File: src/rtl/bc_pkg.sv
// bc_pkg: constants and a saturation helper shared by the brightness/contrast adjuster.
// Rev 1.0
`default_nettype none

package bc_pkg;

   localparam int BRIGHT_STEP = 16;
   localparam int BRIGHT_MIN  = -128;
   localparam int BRIGHT_MAX  = 112;
   localparam int CONTR_MIN   = 0;
   localparam int CONTR_MAX   = 31;
   localparam int CONTR_RST   = 8;
   localparam int CONTR_SHIFT = 3;
   localparam int PIPE_LAT    = 3;

   // Clamp a signed intermediate pixel value into the unsigned 8-bit range.
   function automatic logic [7:0] clamp_u8(input logic signed [11:0] s);
      if (s < 12'sd0)
         return 8'd0;
      else if (s > 12'sd255)
         return 8'd255;
      else
         return s[7:0];
   endfunction

endpackage

`default_nettype wire

File: src/rtl/bc_channel.sv
// bc_channel: three-stage contrast/brightness pipeline for one 8-bit colour channel.
// Rev 1.0
`default_nettype none

module bc_channel
   import bc_pkg::*;
(
   input  logic              clk,
   input  logic              rst,
   input  logic              i_en,
   input  logic [7:0]        i_p,
   input  logic [4:0]        i_contr,
   input  logic signed [7:0] i_bright,
   output logic [7:0]        o_p
);

   logic signed [8:0]  w_d;
   logic signed [13:0] w_m;
   logic signed [10:0] w_mshift;
   logic signed [11:0] w_s;

   logic signed [13:0] r_m;
   logic signed [7:0]  r_bright;
   logic [7:0]         r_p1;
   logic               r_en1;
   logic signed [11:0] r_s;
   logic [7:0]         r_p2;
   logic               r_en2;

   always_comb begin
      w_d      = $signed({1'b0, i_p}) - 9'sd128;
      w_m      = w_d * $signed({1'b0, i_contr});
      w_mshift = 11'(r_m >>> CONTR_SHIFT);
      w_s      = 12'(w_mshift) + 12'sd128 + 12'(r_bright);
   end

   // Settings are captured alongside the pixel at S1 so later changes do not
   // disturb pixels already in flight.
   always_ff @(posedge clk) begin
      if (rst) begin
         r_m      <= '0;
         r_bright <= '0;
         r_p1     <= '0;
         r_en1    <= 1'b0;
         r_s      <= '0;
         r_p2     <= '0;
         r_en2    <= 1'b0;
         o_p      <= '0;
      end else begin
         r_m      <= w_m;
         r_bright <= i_bright;
         r_p1     <= i_p;
         r_en1    <= i_en;
         r_s      <= w_s;
         r_p2     <= r_p1;
         r_en2    <= r_en1;
         o_p      <= r_en2 ? clamp_u8(r_s) : r_p2;
      end
   end

endmodule

`default_nettype wire

File: src/rtl/bc_adjust.sv
// bc_adjust: frame-synchronised brightness/contrast settings and an RGB adjust pipeline.
// Rev 1.0
`default_nettype none

module bc_adjust
   import bc_pkg::*;
(
   input  logic              clk,
   input  logic              rst,
   input  logic              bc_en,
   input  logic              frame_en,
   input  logic              binc,
   input  logic              bdec,
   input  logic              cinc,
   input  logic              cdec,
   input  logic [7:0]        r_in,
   input  logic [7:0]        g_in,
   input  logic [7:0]        b_in,
   input  logic              pix_valid_in,
   output logic [7:0]        r_out,
   output logic [7:0]        g_out,
   output logic [7:0]        b_out,
   output logic              pix_valid_out,
   output logic signed [7:0] bright_lvl,
   output logic [4:0]        contr_lvl
);

   localparam logic signed [8:0] c_BMIN  = 9'(BRIGHT_MIN);
   localparam logic signed [8:0] c_BMAX  = 9'(BRIGHT_MAX);
   localparam logic signed [6:0] c_CMIN  = 7'(CONTR_MIN);
   localparam logic signed [6:0] c_CMAX  = 7'(CONTR_MAX);

   logic signed [7:0] r_bpend;
   logic signed [7:0] r_bact;
   logic [4:0]        r_cpend;
   logic [4:0]        r_cact;
   logic [PIPE_LAT-1:0] r_vld;

   logic signed [8:0] w_bstep;
   logic signed [8:0] w_bsum;
   logic signed [7:0] w_bnext;
   logic signed [6:0] w_cstep;
   logic signed [6:0] w_csum;
   logic [4:0]        w_cnext;

   always_comb begin
      w_bstep = '0;
      if (binc && !bdec)
         w_bstep = 9'(BRIGHT_STEP);
      else if (bdec && !binc)
         w_bstep = -9'(BRIGHT_STEP);
      w_bsum  = {r_bpend[7], r_bpend} + w_bstep;
      if (w_bsum < c_BMIN)
         w_bnext = 8'(BRIGHT_MIN);
      else if (w_bsum > c_BMAX)
         w_bnext = 8'(BRIGHT_MAX);
      else
         w_bnext = w_bsum[7:0];

      w_cstep = '0;
      if (cinc && !cdec)
         w_cstep = 7'sd1;
      else if (cdec && !cinc)
         w_cstep = -7'sd1;
      w_csum  = {2'b00, r_cpend} + w_cstep;
      if (w_csum < c_CMIN)
         w_cnext = 5'(CONTR_MIN);
      else if (w_csum > c_CMAX)
         w_cnext = 5'(CONTR_MAX);
      else
         w_cnext = w_csum[4:0];
   end

   // Active settings take the pending value as it stood before this cycle's pulses.
   always_ff @(posedge clk) begin
      if (rst) begin
         r_bpend <= '0;
         r_bact  <= '0;
         r_cpend <= 5'(CONTR_RST);
         r_cact  <= 5'(CONTR_RST);
         r_vld   <= '0;
      end else begin
         r_bpend <= w_bnext;
         r_cpend <= w_cnext;
         if (frame_en) begin
            r_bact <= r_bpend;
            r_cact <= r_cpend;
         end
         r_vld <= {r_vld[PIPE_LAT-2:0], pix_valid_in};
      end
   end

   assign bright_lvl    = r_bact;
   assign contr_lvl     = r_cact;
   assign pix_valid_out = r_vld[PIPE_LAT-1];

   bc_channel u_ch_r (
      .clk      (clk),
      .rst      (rst),
      .i_en     (bc_en),
      .i_p      (r_in),
      .i_contr  (r_cact),
      .i_bright (r_bact),
      .o_p      (r_out)
   );

   bc_channel u_ch_g (
      .clk      (clk),
      .rst      (rst),
      .i_en     (bc_en),
      .i_p      (g_in),
      .i_contr  (r_cact),
      .i_bright (r_bact),
      .o_p      (g_out)
   );

   bc_channel u_ch_b (
      .clk      (clk),
      .rst      (rst),
      .i_en     (bc_en),
      .i_p      (b_in),
      .i_contr  (r_cact),
      .i_bright (r_bact),
      .o_p      (b_out)
   );

endmodule

`default_nettype wire

File: config.mk
export PLATFORM = ihp-sg13g2
export DESIGN_NAME = bc_adjust
export DESIGN_NICKNAME = d
export VERILOG_FILES = /design/src/rtl/bc_pkg.sv /design/src/rtl/bc_channel.sv /design/src/rtl/bc_adjust.sv
export SDC_FILE = /design/constraint.sdc
export NUM_CORES = 1
export LEC_CHECK = 0
export ABC_CLOCK_PERIOD_IN_PS = 2009
export BUFFER_PORTS_ARGS = -buffer_cell sg13g2_buf_4
export CAP_MARGIN = 20
export CORE_MARGIN = 24
export CORE_UTILIZATION = 35
export CTS_BUF_LIST = sg13g2_buf_8
export DETAILED_ROUTE_END_ITERATION = 10
export SYNTH_ARGS = -nofsm -noshare
export SYNTH_HDL_FRONTEND = slang
export SYNTH_SLANG_ARGS = --single-unit
File: constraint.sdc
create_clock -name clk -period 2.01 [get_ports clk]
set_input_delay 0.1005 -clock clk [delete_from_list [all_inputs] [get_ports clk]]
set_output_delay 0.1005 -clock clk [all_outputs]
set_load 0.01 [all_outputs]
==> impl_metrics.tcl, run 1 <==
set metrics [dict create \
    synthCells 1453 \
    p_leak_nw 2072 \
    rows 63 \
    cpMostUsedCell "xnor2_1" \
    tap_cells 0 \
    critPathMaxStageDelay_ns 0.24 \
    numCtsBuffers 49 \
    grt_antenna_before_repair 0 \
    crit_family "compound AO/OA/AOI/OAI gates" \
    drv_fanout 1 \
    syn_to_final_growth_pct 28.68 \
    setup_viol 16 \
    vias 10840 \
    final_core_util 0.4592 \
    timing.final.crit_share 1.151 \
    setup.worst_path.end_class "flop" \
    grt-ovfl-total 0 \
    antennaDiodeCount 0 \
    cts.clk_slew.worst_paths_ns 0.03 \
    crit_chain "buf_8 -> nand2_2 -> xnor2_1 -> xnor2_1 -> xnor2_1 -> buf_2 -> xnor2_1 -> o21ai_1 -> nand3_1 -> a221oi_1 -> a21o_2 -> o21ai_1 -> nand3_1 -> buf_4 -> mux2_1 -> nand3_1" \
    crit_slowest_cell "dfrbpq_2" \
    chipHeight_um 290.4 \
    avgSynthCellArea_sq_um 14.15 \
    n_fill_cell 3566 \
    grt_max_degree 17 \
    grt_pass1_vias 10660 \
    avgRoutedWirePerCell_um 19.89 \
    critPathLaunchType "flop" \
    synth_area_sq_um 20560 \
    drt-pass1-iter-count 4 \
    cts_sinks 165 \
    grt_pass1_wl_um 65170 \
    tns_ns -3.184 \
    fin_area_sq_um 26460 \
    post-dp-hpwl_um 32060 \
    cts_tree "done" \
    critPathBufInv 3 \
    ctsHtreeMaxLevel 5 \
    clock.fmax_ghz 0.4322 \
    powerDensity_nw_per_um2 354.3 \
    die_area_sq_um 84310 \
    core_area_sq_um 57610 \
    finalCriticalPeriod_ns 2.314 \
    timing.final.max_slew_violations 0 \
    yosysWarnings 1 \
    grt_use_total 0.06374 \
    required_ns 2.20 \
    cp.arrival_ns 2.50 \
    post_drt_via_cell_ratio 5.263 \
    clk_latency_ns 0.32 \
    hold_viol_final 0 \
    slew_headroom 0.7995 \
    fin_skew_ns 0.01995 \
    place_area_sq_um 24450 \
    die_x_um 290.4 \
    setup_ws_ns -0.3039 \
    layout-drive-gt1-share 0.1083 \
    final_nets 2088 \
    peakVddDrop_mv 7.227 \
    cts_buffer_depth 3 \
    cap_viol_max_count 0 \
    violations "fanout limit, setup timing" \
    post-route-drc-count 0 \
    root_buffer "buf_8" \
    critical_path_class "reg -> reg" \
    power.total_mw 9.373 \
    run_status "complete, but fails checks" \
    seq_area_frac_synth 0.3932 \
    worst_pin_slew_ns 0.5026 \
    holdCritPathClass "in -> reg" \
    rsz0062_at_grt "yes" \
    ios 71 \
    place_ws_ns -0.2240 \
    numPortBuffers 66 \
    synth.ff_latch_count 165 \
    synth.distinct_cells 36 \
    drtIter0Drc 507 \
    start_util 0.3569 \
    drt-total-wl_um 40950 \
    ant_nets 0 \
    crit_fanout 6 \
    gp_congestion 0.5017 \
]
==> worst min-delay path: stages <==
cell,delay (ns)
buf_4,0.08
inv_1,0.06
nor2_1,0.04
==> cell type report <==
cell class                 instances  area [sq um]  area share
multi-input combinational       1120         11100      0.4197
sequential                       165          8090      0.3058
timing repair buffer             493          4536      0.1715
tie                              169          1227     0.04636
clock buffer                      49          1156     0.04369
inverter                          57         310.3     0.01173
clock inverter                     6         32.66    0.001234
==> per-stage QoR <==
stage               instances  hold slack, ns
global placement         1930          0.2472
detailed placement       1930          0.2486
CTS                      2039         0.02014
finish                   2059         0.02886
floorplan                1620          0.1906
global route             2059         0.01095
==> where the power goes <==
part / switching (mW) / internal, mW
Sequential: 0.0989 / 4.79
Clock: 0.990 / 1.79
Combinational: 0.894 / 0.804
==> registers in the layout, indices dropped and copies added (netlist names), 5 cells and up <==
name / cells
u_ch_b.r_m: 10
u_ch_g.r_p1: 8
u_ch_r.o_p: 8
u_ch_b.r_s: 12
u_ch_r.r_p2: 8
u_ch_b.o_p: 8
r_cpend: 5
u_ch_b.r_p2: 8
u_ch_r.r_p1: 8
u_ch_r.r_m: 10
u_ch_g.o_p: 8
u_ch_g.r_s: 12
u_ch_b.r_p1: 8
u_ch_r.r_s: 12
contr_lvl: 5
u_ch_g.r_p2: 8
u_ch_g.r_m: 10
==> Yosys cell counts <==
cell | instances | area, sq um
a21o_1 | 21 | 266.7
a21o_2 | 1 | 14.52
a21oi_1 | 117 | 1061
a21oi_2 | 2 | 29.03
a221oi_1 | 14 | 203.2
a22oi_1 | 28 | 303.8
and2_1 | 33 | 299.4
and3_1 | 13 | 165.1
buf_1 | 70 | 508.0
buf_16 | 3 | 136.1
buf_2 | 13 | 117.9
buf_4 | 12 | 174.2
buf_8 | 11 | 259.5
dfrbpq_1 | 165 | 8083
inv_1 | 57 | 310.3
mux2_1 | 6 | 108.9
nand2_1 | 156 | 1132
nand2_2 | 8 | 87.09
nand2b_1 | 65 | 589.7
nand3_1 | 27 | 244.9
nand3b_1 | 6 | 76.20
nand4_1 | 17 | 185.1
nor2_1 | 164 | 1190
nor2_2 | 1 | 10.89
nor2b_1 | 99 | 898.1
nor3_1 | 27 | 244.9
nor4_1 | 2 | 21.77
nor4_2 | 4 | 87.09
o21ai_1 | 97 | 880.0
or2_1 | 39 | 353.8
or3_1 | 6 | 76.20
or4_1 | 1 | 14.52
tiehi | 1 | 7.258
tielo | 1 | 7.258
xnor2_1 | 121 | 1756
xor2_1 | 45 | 653.2
==> what timing repair did <==
item | CTS | global route
cloned | 0 | 0
endpoints found under the hold margin | 9 | 0
setup buffers | 47 | 21
hold buffers | 8 | 0
resized for setup | 9 | 37
setup endpoints to repair | 12 | 18
pin swaps | 38 | 40
==> cells in the final DEF (no fill, tap or decap), types with 12 or more instances in the layout <==
| master | synthesis | layout |
|---|---|---|
| nand3_1 | 27 | 27 |
| or2_1 | 39 | 39 |
| xnor2_1 | 121 | 121 |
| a21o_1 | 21 | 21 |
| nor2b_1 | 99 | 99 |
| nor2_1 | 164 | 160 |
| buf_1 | 70 | 367 |
| nand2_2 | 8 | 24 |
| inv_1 | 57 | 63 |
| a221oi_1 | 14 | 14 |
| buf_2 | 13 | 31 |
| nand4_1 | 17 | 17 |
| tiehi | 1 | 165 |
| and3_1 | 13 | 12 |
| a22oi_1 | 28 | 28 |
| nand2_1 | 156 | 140 |
| a21oi_1 | 117 | 108 |
| o21ai_1 | 97 | 97 |
| and2_1 | 33 | 30 |
| nand2b_1 | 65 | 65 |
| nor3_1 | 27 | 24 |
| buf_4 | 12 | 70 |
| buf_8 | 11 | 64 |
| xor2_1 | 45 | 45 |
| dfrbpq_1 | 165 | 161 |
==> cell families after synthesis <==
family,synth area share
simple gates,0.2762
mux,0.005295
xor+xnor,0.1172
other cells,0.0007061
compound gates,0.1342
flops,0.3932
buf+inv,0.07325
==> metal layers <==
metal   GRT usage  vias to the layer above  wire length, um
Metal1          -                     5920                -
Metal2     0.1593                     4658            22160
Metal3     0.1009                      257            17320
Metal4  0.0006084                        2             1453
Metal5          0                        -               20
==> path summary, 6_finish.rpt <==
| kind | slack (ns) | startpoint | to | cells after the start |
|---|---|---|---|---|
| max | -0.30 | contr_lvl[2]$_SDFFE_PP0P_ | u_ch_g.r_m[10]$_SDFF_PP0_ | 16 |
| min | 0.03 | r_in[6] | u_ch_r.r_p1[6]$_SDFF_PP0_ | 3 |
| max reg2reg | -0.30 | contr_lvl[2]$_SDFFE_PP0P_ | u_ch_g.r_m[10]$_SDFF_PP0_ | 16 |
| min reg2reg | 0.25 | u_ch_b.r_m[6]$_SDFF_PP0_ | u_ch_b.r_s[3]$_SDFF_PP0_ | 1 |
No activity file was read; power rests on OpenSTA's default activity.
==> run 2: changes to the inputs <==
CORE_ASPECT_RATIO = 1.25   (was default)
==> impl_metrics.tcl, run 2 (synthesis gave the netlist of run 1 again) <==
set metrics [dict create \
    post-route-drc-count 0 \
    timing.final.max_slew_violations 0 \
    wirelength_metal2_um 23220 \
    clock.fmax_ghz 0.4444 \
    fin_area_sq_um 26490 \
    die_area_sq_um 84460 \
    root_buffer "buf_8" \
    ios 71 \
    gp_congestion 0.4626 \
    power.total_mw 9.373 \
    top_regs "u_ch_b.r_s x12, u_ch_g.r_s x12, u_ch_r.r_s x12" \
    antennaDiodeCount 0 \
    numPortBuffers 66 \
    layout_common_cells "361 x buf_1, 165 x tiehi, 160 x dfrbpq_1" \
    cts_buffer_depth 3 \
    fin_skew_ns 0.008608 \
    swShare 0.2083 \
    drtIter0Drc 642 \
    chipHeight_um 319.0 \
    pwr-share-comb 0.186 \
    tap_cells 0 \
    post-dp-hpwl_um 32170 \
    drv_fanout 1 \
    tns_ns -1.836 \
    finalCriticalPeriod_ns 2.250 \
    rows 71 \
    slew_headroom 0.8022 \
    rsz0062_at_grt "yes" \
    placed_cells 1938 \
    post_drt_via_cell_ratio 5.223 \
    powerDensity_nw_per_um2 353.8 \
    grt_antenna_before_repair 2 \
    die_x_um 264.8 \
    reg2reg_slack_ns -0.24 \
    holdWs_ns 0.06408 \
    setup_viol 14 \
    worst_pin_slew_ns 0.4959 \
    place_area_sq_um 24350 \
    metal4_length_um 1903 \
    required_ns 2.19 \
    cp.arrival_ns 2.44 \
    n_fill_cell 3606 \
    p_int_mw 7.419 \
    cts.clk_slew.worst_paths_ns 0.03 \
    syn_to_final_growth_pct 28.85 \
    power_frac_seq 0.522 \
    final_cells 2059 \
    core_area_sq_um 58100 \
    ctsHtreeMaxLevel 5 \
    avgRoutedWirePerCell_um 19.52 \
    layout-drive-gt1-share 0.1185 \
    violations "fanout limit, setup timing" \
    p_leak_nw 2103 \
    crit_fanout 8 \
    clk_latency_ns 0.31 \
    cap_viol_max_count 0 \
    grt-ovfl-total 0 \
    final_common_cell "buf_1" \
    grt_pass1_wl_um 63530 \
    vias 10760 \
    grt_use_total 0.06266 \
    start_util 0.3539 \
    grt_max_degree 17 \
    final_nets 2088 \
    grt_pass1_vias 10320 \
    drt-total-wl_um 40180 \
    holdCritPathClass "in -> reg" \
    peakVddDrop_mv 11.68 \
    cts_tree "done" \
    cts_sinks 165 \
    hold_viol_final 0 \
    critical_path_class "reg -> reg" \
    ant_nets 0 \
    numCtsBuffers 49 \
    setup.worst_path.end_class "flop" \
    setup_ws_ns -0.2403 \
    timing.final.crit_share 1.120 \
    dr_wl_metal3_um 15060 \
    drt-pass1-iter-count 4 \
    clkPwrFrac 0.292 \
    critPathLaunchType "flop" \
    run_status "complete, but fails checks" \
    p_switching_mw 1.952 \
]
## run 2: cell types whose count changed in the layout (fill, tap and decap cells not counted), sizes merged
| cell | before | now |
|---|---|---|
| buf | 534 | 535 |
| dlygate4sd3 | 8 | 7 |
## run 2: power by group through the flow
stage	logic [mW]	clock network (mW)	registers, mW
after floorplan	1.15	0	4.88
after global placement	1.56	0	4.92
after detailed placement	1.60	0	4.92
after CTS	1.66	2.80	4.89
after global routing	1.94	2.96	4.91
final	1.74	2.74	4.89
## run 2: what timing repair did
| action | 4_1_cts | 5_1_grt |
|---|---|---|
| hold buffers | 7 | 0 |
| endpoints found under the setup margin | 12 | 16 |
| pin swaps | 27 | 87 |
| setup buffers | 32 | 32 |
| hold endpoints to repair | 7 | 0 |
| gates resized for setup | 26 | 59 |
## run 2: worst max-delay path, cell delays in order, from the launching register on
cell and delay, ns:
dfrbpq_2 0.22, buf_8 0.10, buf_1 0.10, buf_8 0.10
buf_2 0.08, nand4_1 0.10, a21o_1 0.16, a21o_1 0.13
o21ai_1 0.05, a22oi_1 0.12, or3_1 0.17, a21oi_2 0.10
nor3_2 0.06, o21ai_1 0.12, nand3_1 0.12, a221oi_1 0.21
or3_1 0.13, a21oi_1 0.05
## run 2: through the flow
step	util	setup slack [ns]
after floorplan	-	-0.05202
after global placement	0.4192	-0.1393
after detailed placement	0.4192	-0.2106
after CTS	0.4474	-0.1428
after global routing	0.4560	-0.3663
final	0.4560	-0.2403
## run 2: area by class of cell
class                   count  area [sq um]  area share
repair buffers            493          4516      0.1705
clock inverters             6         32.66    0.001233
multi-input cells        1120         11160      0.4212
flip-flops and latches    165          8092      0.3055
clock buffers              49          1156     0.04363
inverters                  57         310.3     0.01171
tie cells                 169          1227     0.04630
## run 2: layer usage
metal   part of all wire  global-route usage  up-vias
Metal4             0.047            0.002323        0
Metal3              0.37             0.08645      271
Metal1                 -                   -     5924
Metal2              0.58              0.1704     4560
Metal5                 0                   0        -
## run 2: path summary, 6_finish.rpt
path / from / end / cells after the start
max: contr_lvl[1]$_SDFFE_PP0P_ / u_ch_b.r_m[11]$_SDFF_PP0_ / 17
min: rst / u_ch_r.r_p2[5]$_SDFF_PP0_ / 3
max reg2reg: contr_lvl[1]$_SDFFE_PP0P_ / u_ch_b.r_m[11]$_SDFF_PP0_ / 17
min reg2reg: u_ch_r.r_m[5]$_SDFF_PP0_ / u_ch_r.r_s[2]$_SDFF_PP0_ / 1
==> run 3: changes to the inputs <==
MAX_ROUTING_LAYER = Metal4   (was default)
==> impl_metrics.tcl, run 3 (synthesis gave the netlist of run 1 again) <==
set metrics [dict create \
    p_leak_nw 2111 \
    grt-ovfl-total 0 \
    avgRoutedWirePerCell_um 19.42 \
    peakVddDrop_mv 11.93 \
    post-dp-hpwl_um 32170 \
    die_x_um 264.8 \
    run_status "complete, but fails checks" \
    cts.clk_slew.worst_paths_ns 0.03 \
    finalCriticalPeriod_ns 2.228 \
    final_nets 2080 \
    holdCritPathClass "in -> reg" \
    place_area_sq_um 24350 \
    timing.final.max_slew_violations 0 \
    die_area_sq_um 84460 \
    antennaDiodeCount 0 \
    rsz0062_at_grt "yes" \
    grt_pass1_vias 10390 \
    critical_path_class "reg -> reg" \
    timing.final.crit_share 1.108 \
    cp.arrival_ns 2.41 \
    grt_max_degree 17 \
    required_ns 2.19 \
    hold_viol_final 0 \
    layout_common_cells "356 x buf_1, 165 x tiehi, 160 x dfrbpq_1" \
    cts_tree "done" \
    holdWs_ns 0.06275 \
    n_fill_cell 3619 \
    numPortBuffers 66 \
    drtIter0Drc 613 \
    fin_area_sq_um 26270 \
    cap_viol_max_count 0 \
    crit_fanout 5 \
    rows 71 \
    final_common_cell "buf_1" \
    numCtsBuffers 49 \
    post-route-drc-count 0 \
    drv_fanout 1 \
    slew_headroom 0.8023 \
    fin_skew_ns 0.009240 \
    gp_congestion 0.5666 \
    worst_pin_slew_ns 0.4958 \
    setup_viol 13 \
    final_core_util 0.4522 \
    grt_pass1_wl_um 63630 \
    grt_antenna_before_repair 2 \
    place_ws_ns -0.2106 \
    setup.worst_path.end_class "flop" \
    violations "fanout limit, setup timing" \
    clock.fmax_ghz 0.4489 \
    ctsHtreeMaxLevel 5 \
    ios 71 \
    syn_to_final_growth_pct 27.78 \
    tap_cells 0 \
    cts_sinks 165 \
    critPathLaunchType "flop" \
    chipHeight_um 319.0 \
    top_regs "u_ch_b.r_s x12, u_ch_g.r_s x12, u_ch_r.r_s x12" \
    start_util 0.3539 \
    layout-drive-gt1-share 0.1102 \
    vias 10710 \
    register_area_sq_um 8092 \
    setup_ws_ns -0.2175 \
    grt_use_total 0.08640 \
    cts_buffer_depth 3 \
    powerDensity_nw_per_um2 355.2 \
    ant_nets 0 \
    post_drt_via_cell_ratio 5.221 \
    root_buffer "buf_8" \
    drt-pass1-iter-count 4 \
    core_area_sq_um 58100 \
    clk_latency_ns 0.31 \
    multi_input_area_sq_um 11110 \
    drt-total-wl_um 39830 \
]
-- run 3: cell types whose count changed in the layout (fill, tap and decap cells not counted), moves of 4 or more --
cell	change
nand2_1	+10
nand2_2	-10
buf_1	-5
buf_2	+4
buf_8	-4
-- run 3: layout make-up --
cell class                      count  area share
Clock buffer                       49     0.04399
Timing Repair Buffer              485      0.1655
Tie cell                          169     0.04669
Inverter                           57     0.01181
Clock inverter                      6    0.001243
Multi-Input combinational cell   1120      0.4228
Sequential cell                   165      0.3080
-- run 3: what timing repair did --
action / 4_1_cts / 5_1_grt
hold endpoints to repair: 7 / 0
pin swaps: 27 / 57
gates cloned: 0 / 0
hold buffers: 7 / 0
setup endpoints to repair: 12 / 16
gates resized for setup: 26 / 31
setup buffers: 32 / 23
-- run 3: worst max-delay path, stage by stage, from the launching register on --
cell and delay, ns:
dfrbpq_2 0.23, buf_8 0.10, buf_1 0.09, nand2_2 0.07
a21o_1 0.13, a221oi_1 0.13, buf_2 0.12, xor2_1 0.12
buf_1 0.10, buf_1 0.07, buf_1 0.06, buf_1 0.07
buf_1 0.06, buf_1 0.07, buf_1 0.10, a21oi_2 0.09
nor2_2 0.06, o21ai_1 0.07, a221oi_1 0.18, xnor2_1 0.12
nor2_1 0.07
-- run 3: where the power goes --
group / total [mW] / switching [mW] / internal, mW
registers: 4.89 / 0.0944 / 4.79
logic: 1.71 / 0.896 / 0.810
clock network: 2.74 / 0.945 / 1.79
total: 9.33 / 1.93 / 7.39
-- run 3: path summary, 6_finish.rpt --
check | start | slack, ns | cells past startpoint | to
setup / recovery | contr_lvl[2]$_SDFFE_PP0P_ | -0.22 | 20 | u_ch_r.r_m[6]$_SDFF_PP0_
hold / removal | rst | 0.06 | 3 | u_ch_r.r_p2[5]$_SDFF_PP0_
setup reg to reg | contr_lvl[2]$_SDFFE_PP0P_ | -0.22 | 20 | u_ch_r.r_m[6]$_SDFF_PP0_
hold reg to reg | u_ch_r.r_m[4]$_SDFF_PP0_ | 0.26 | 1 | u_ch_r.r_s[1]$_SDFF_PP0_
-- run 3: per-layer routing --
layer   part of all wire  wire, um  global-route usage  up-vias
Metal1                 -         -                   -     5904
Metal5                 0         0                   -        -
Metal2              0.58     23010              0.1704     4544
Metal4             0.045      1773            0.002323        0
Metal3              0.38     15050             0.08649      261
-- run 3: per-stage QoR --
step	std cells	power, mW	TNS, ns
3_3_place_gp	1938	6.475	-0.7643
2_1_floorplan	1620	6.030	-0.1350
3_5_place_dp	1938	6.520	-1.652
5_1_grt	2051	9.768	-3.839
4_1_cts	2032	9.350	-1.017
6_report	2051	9.331	-1.668
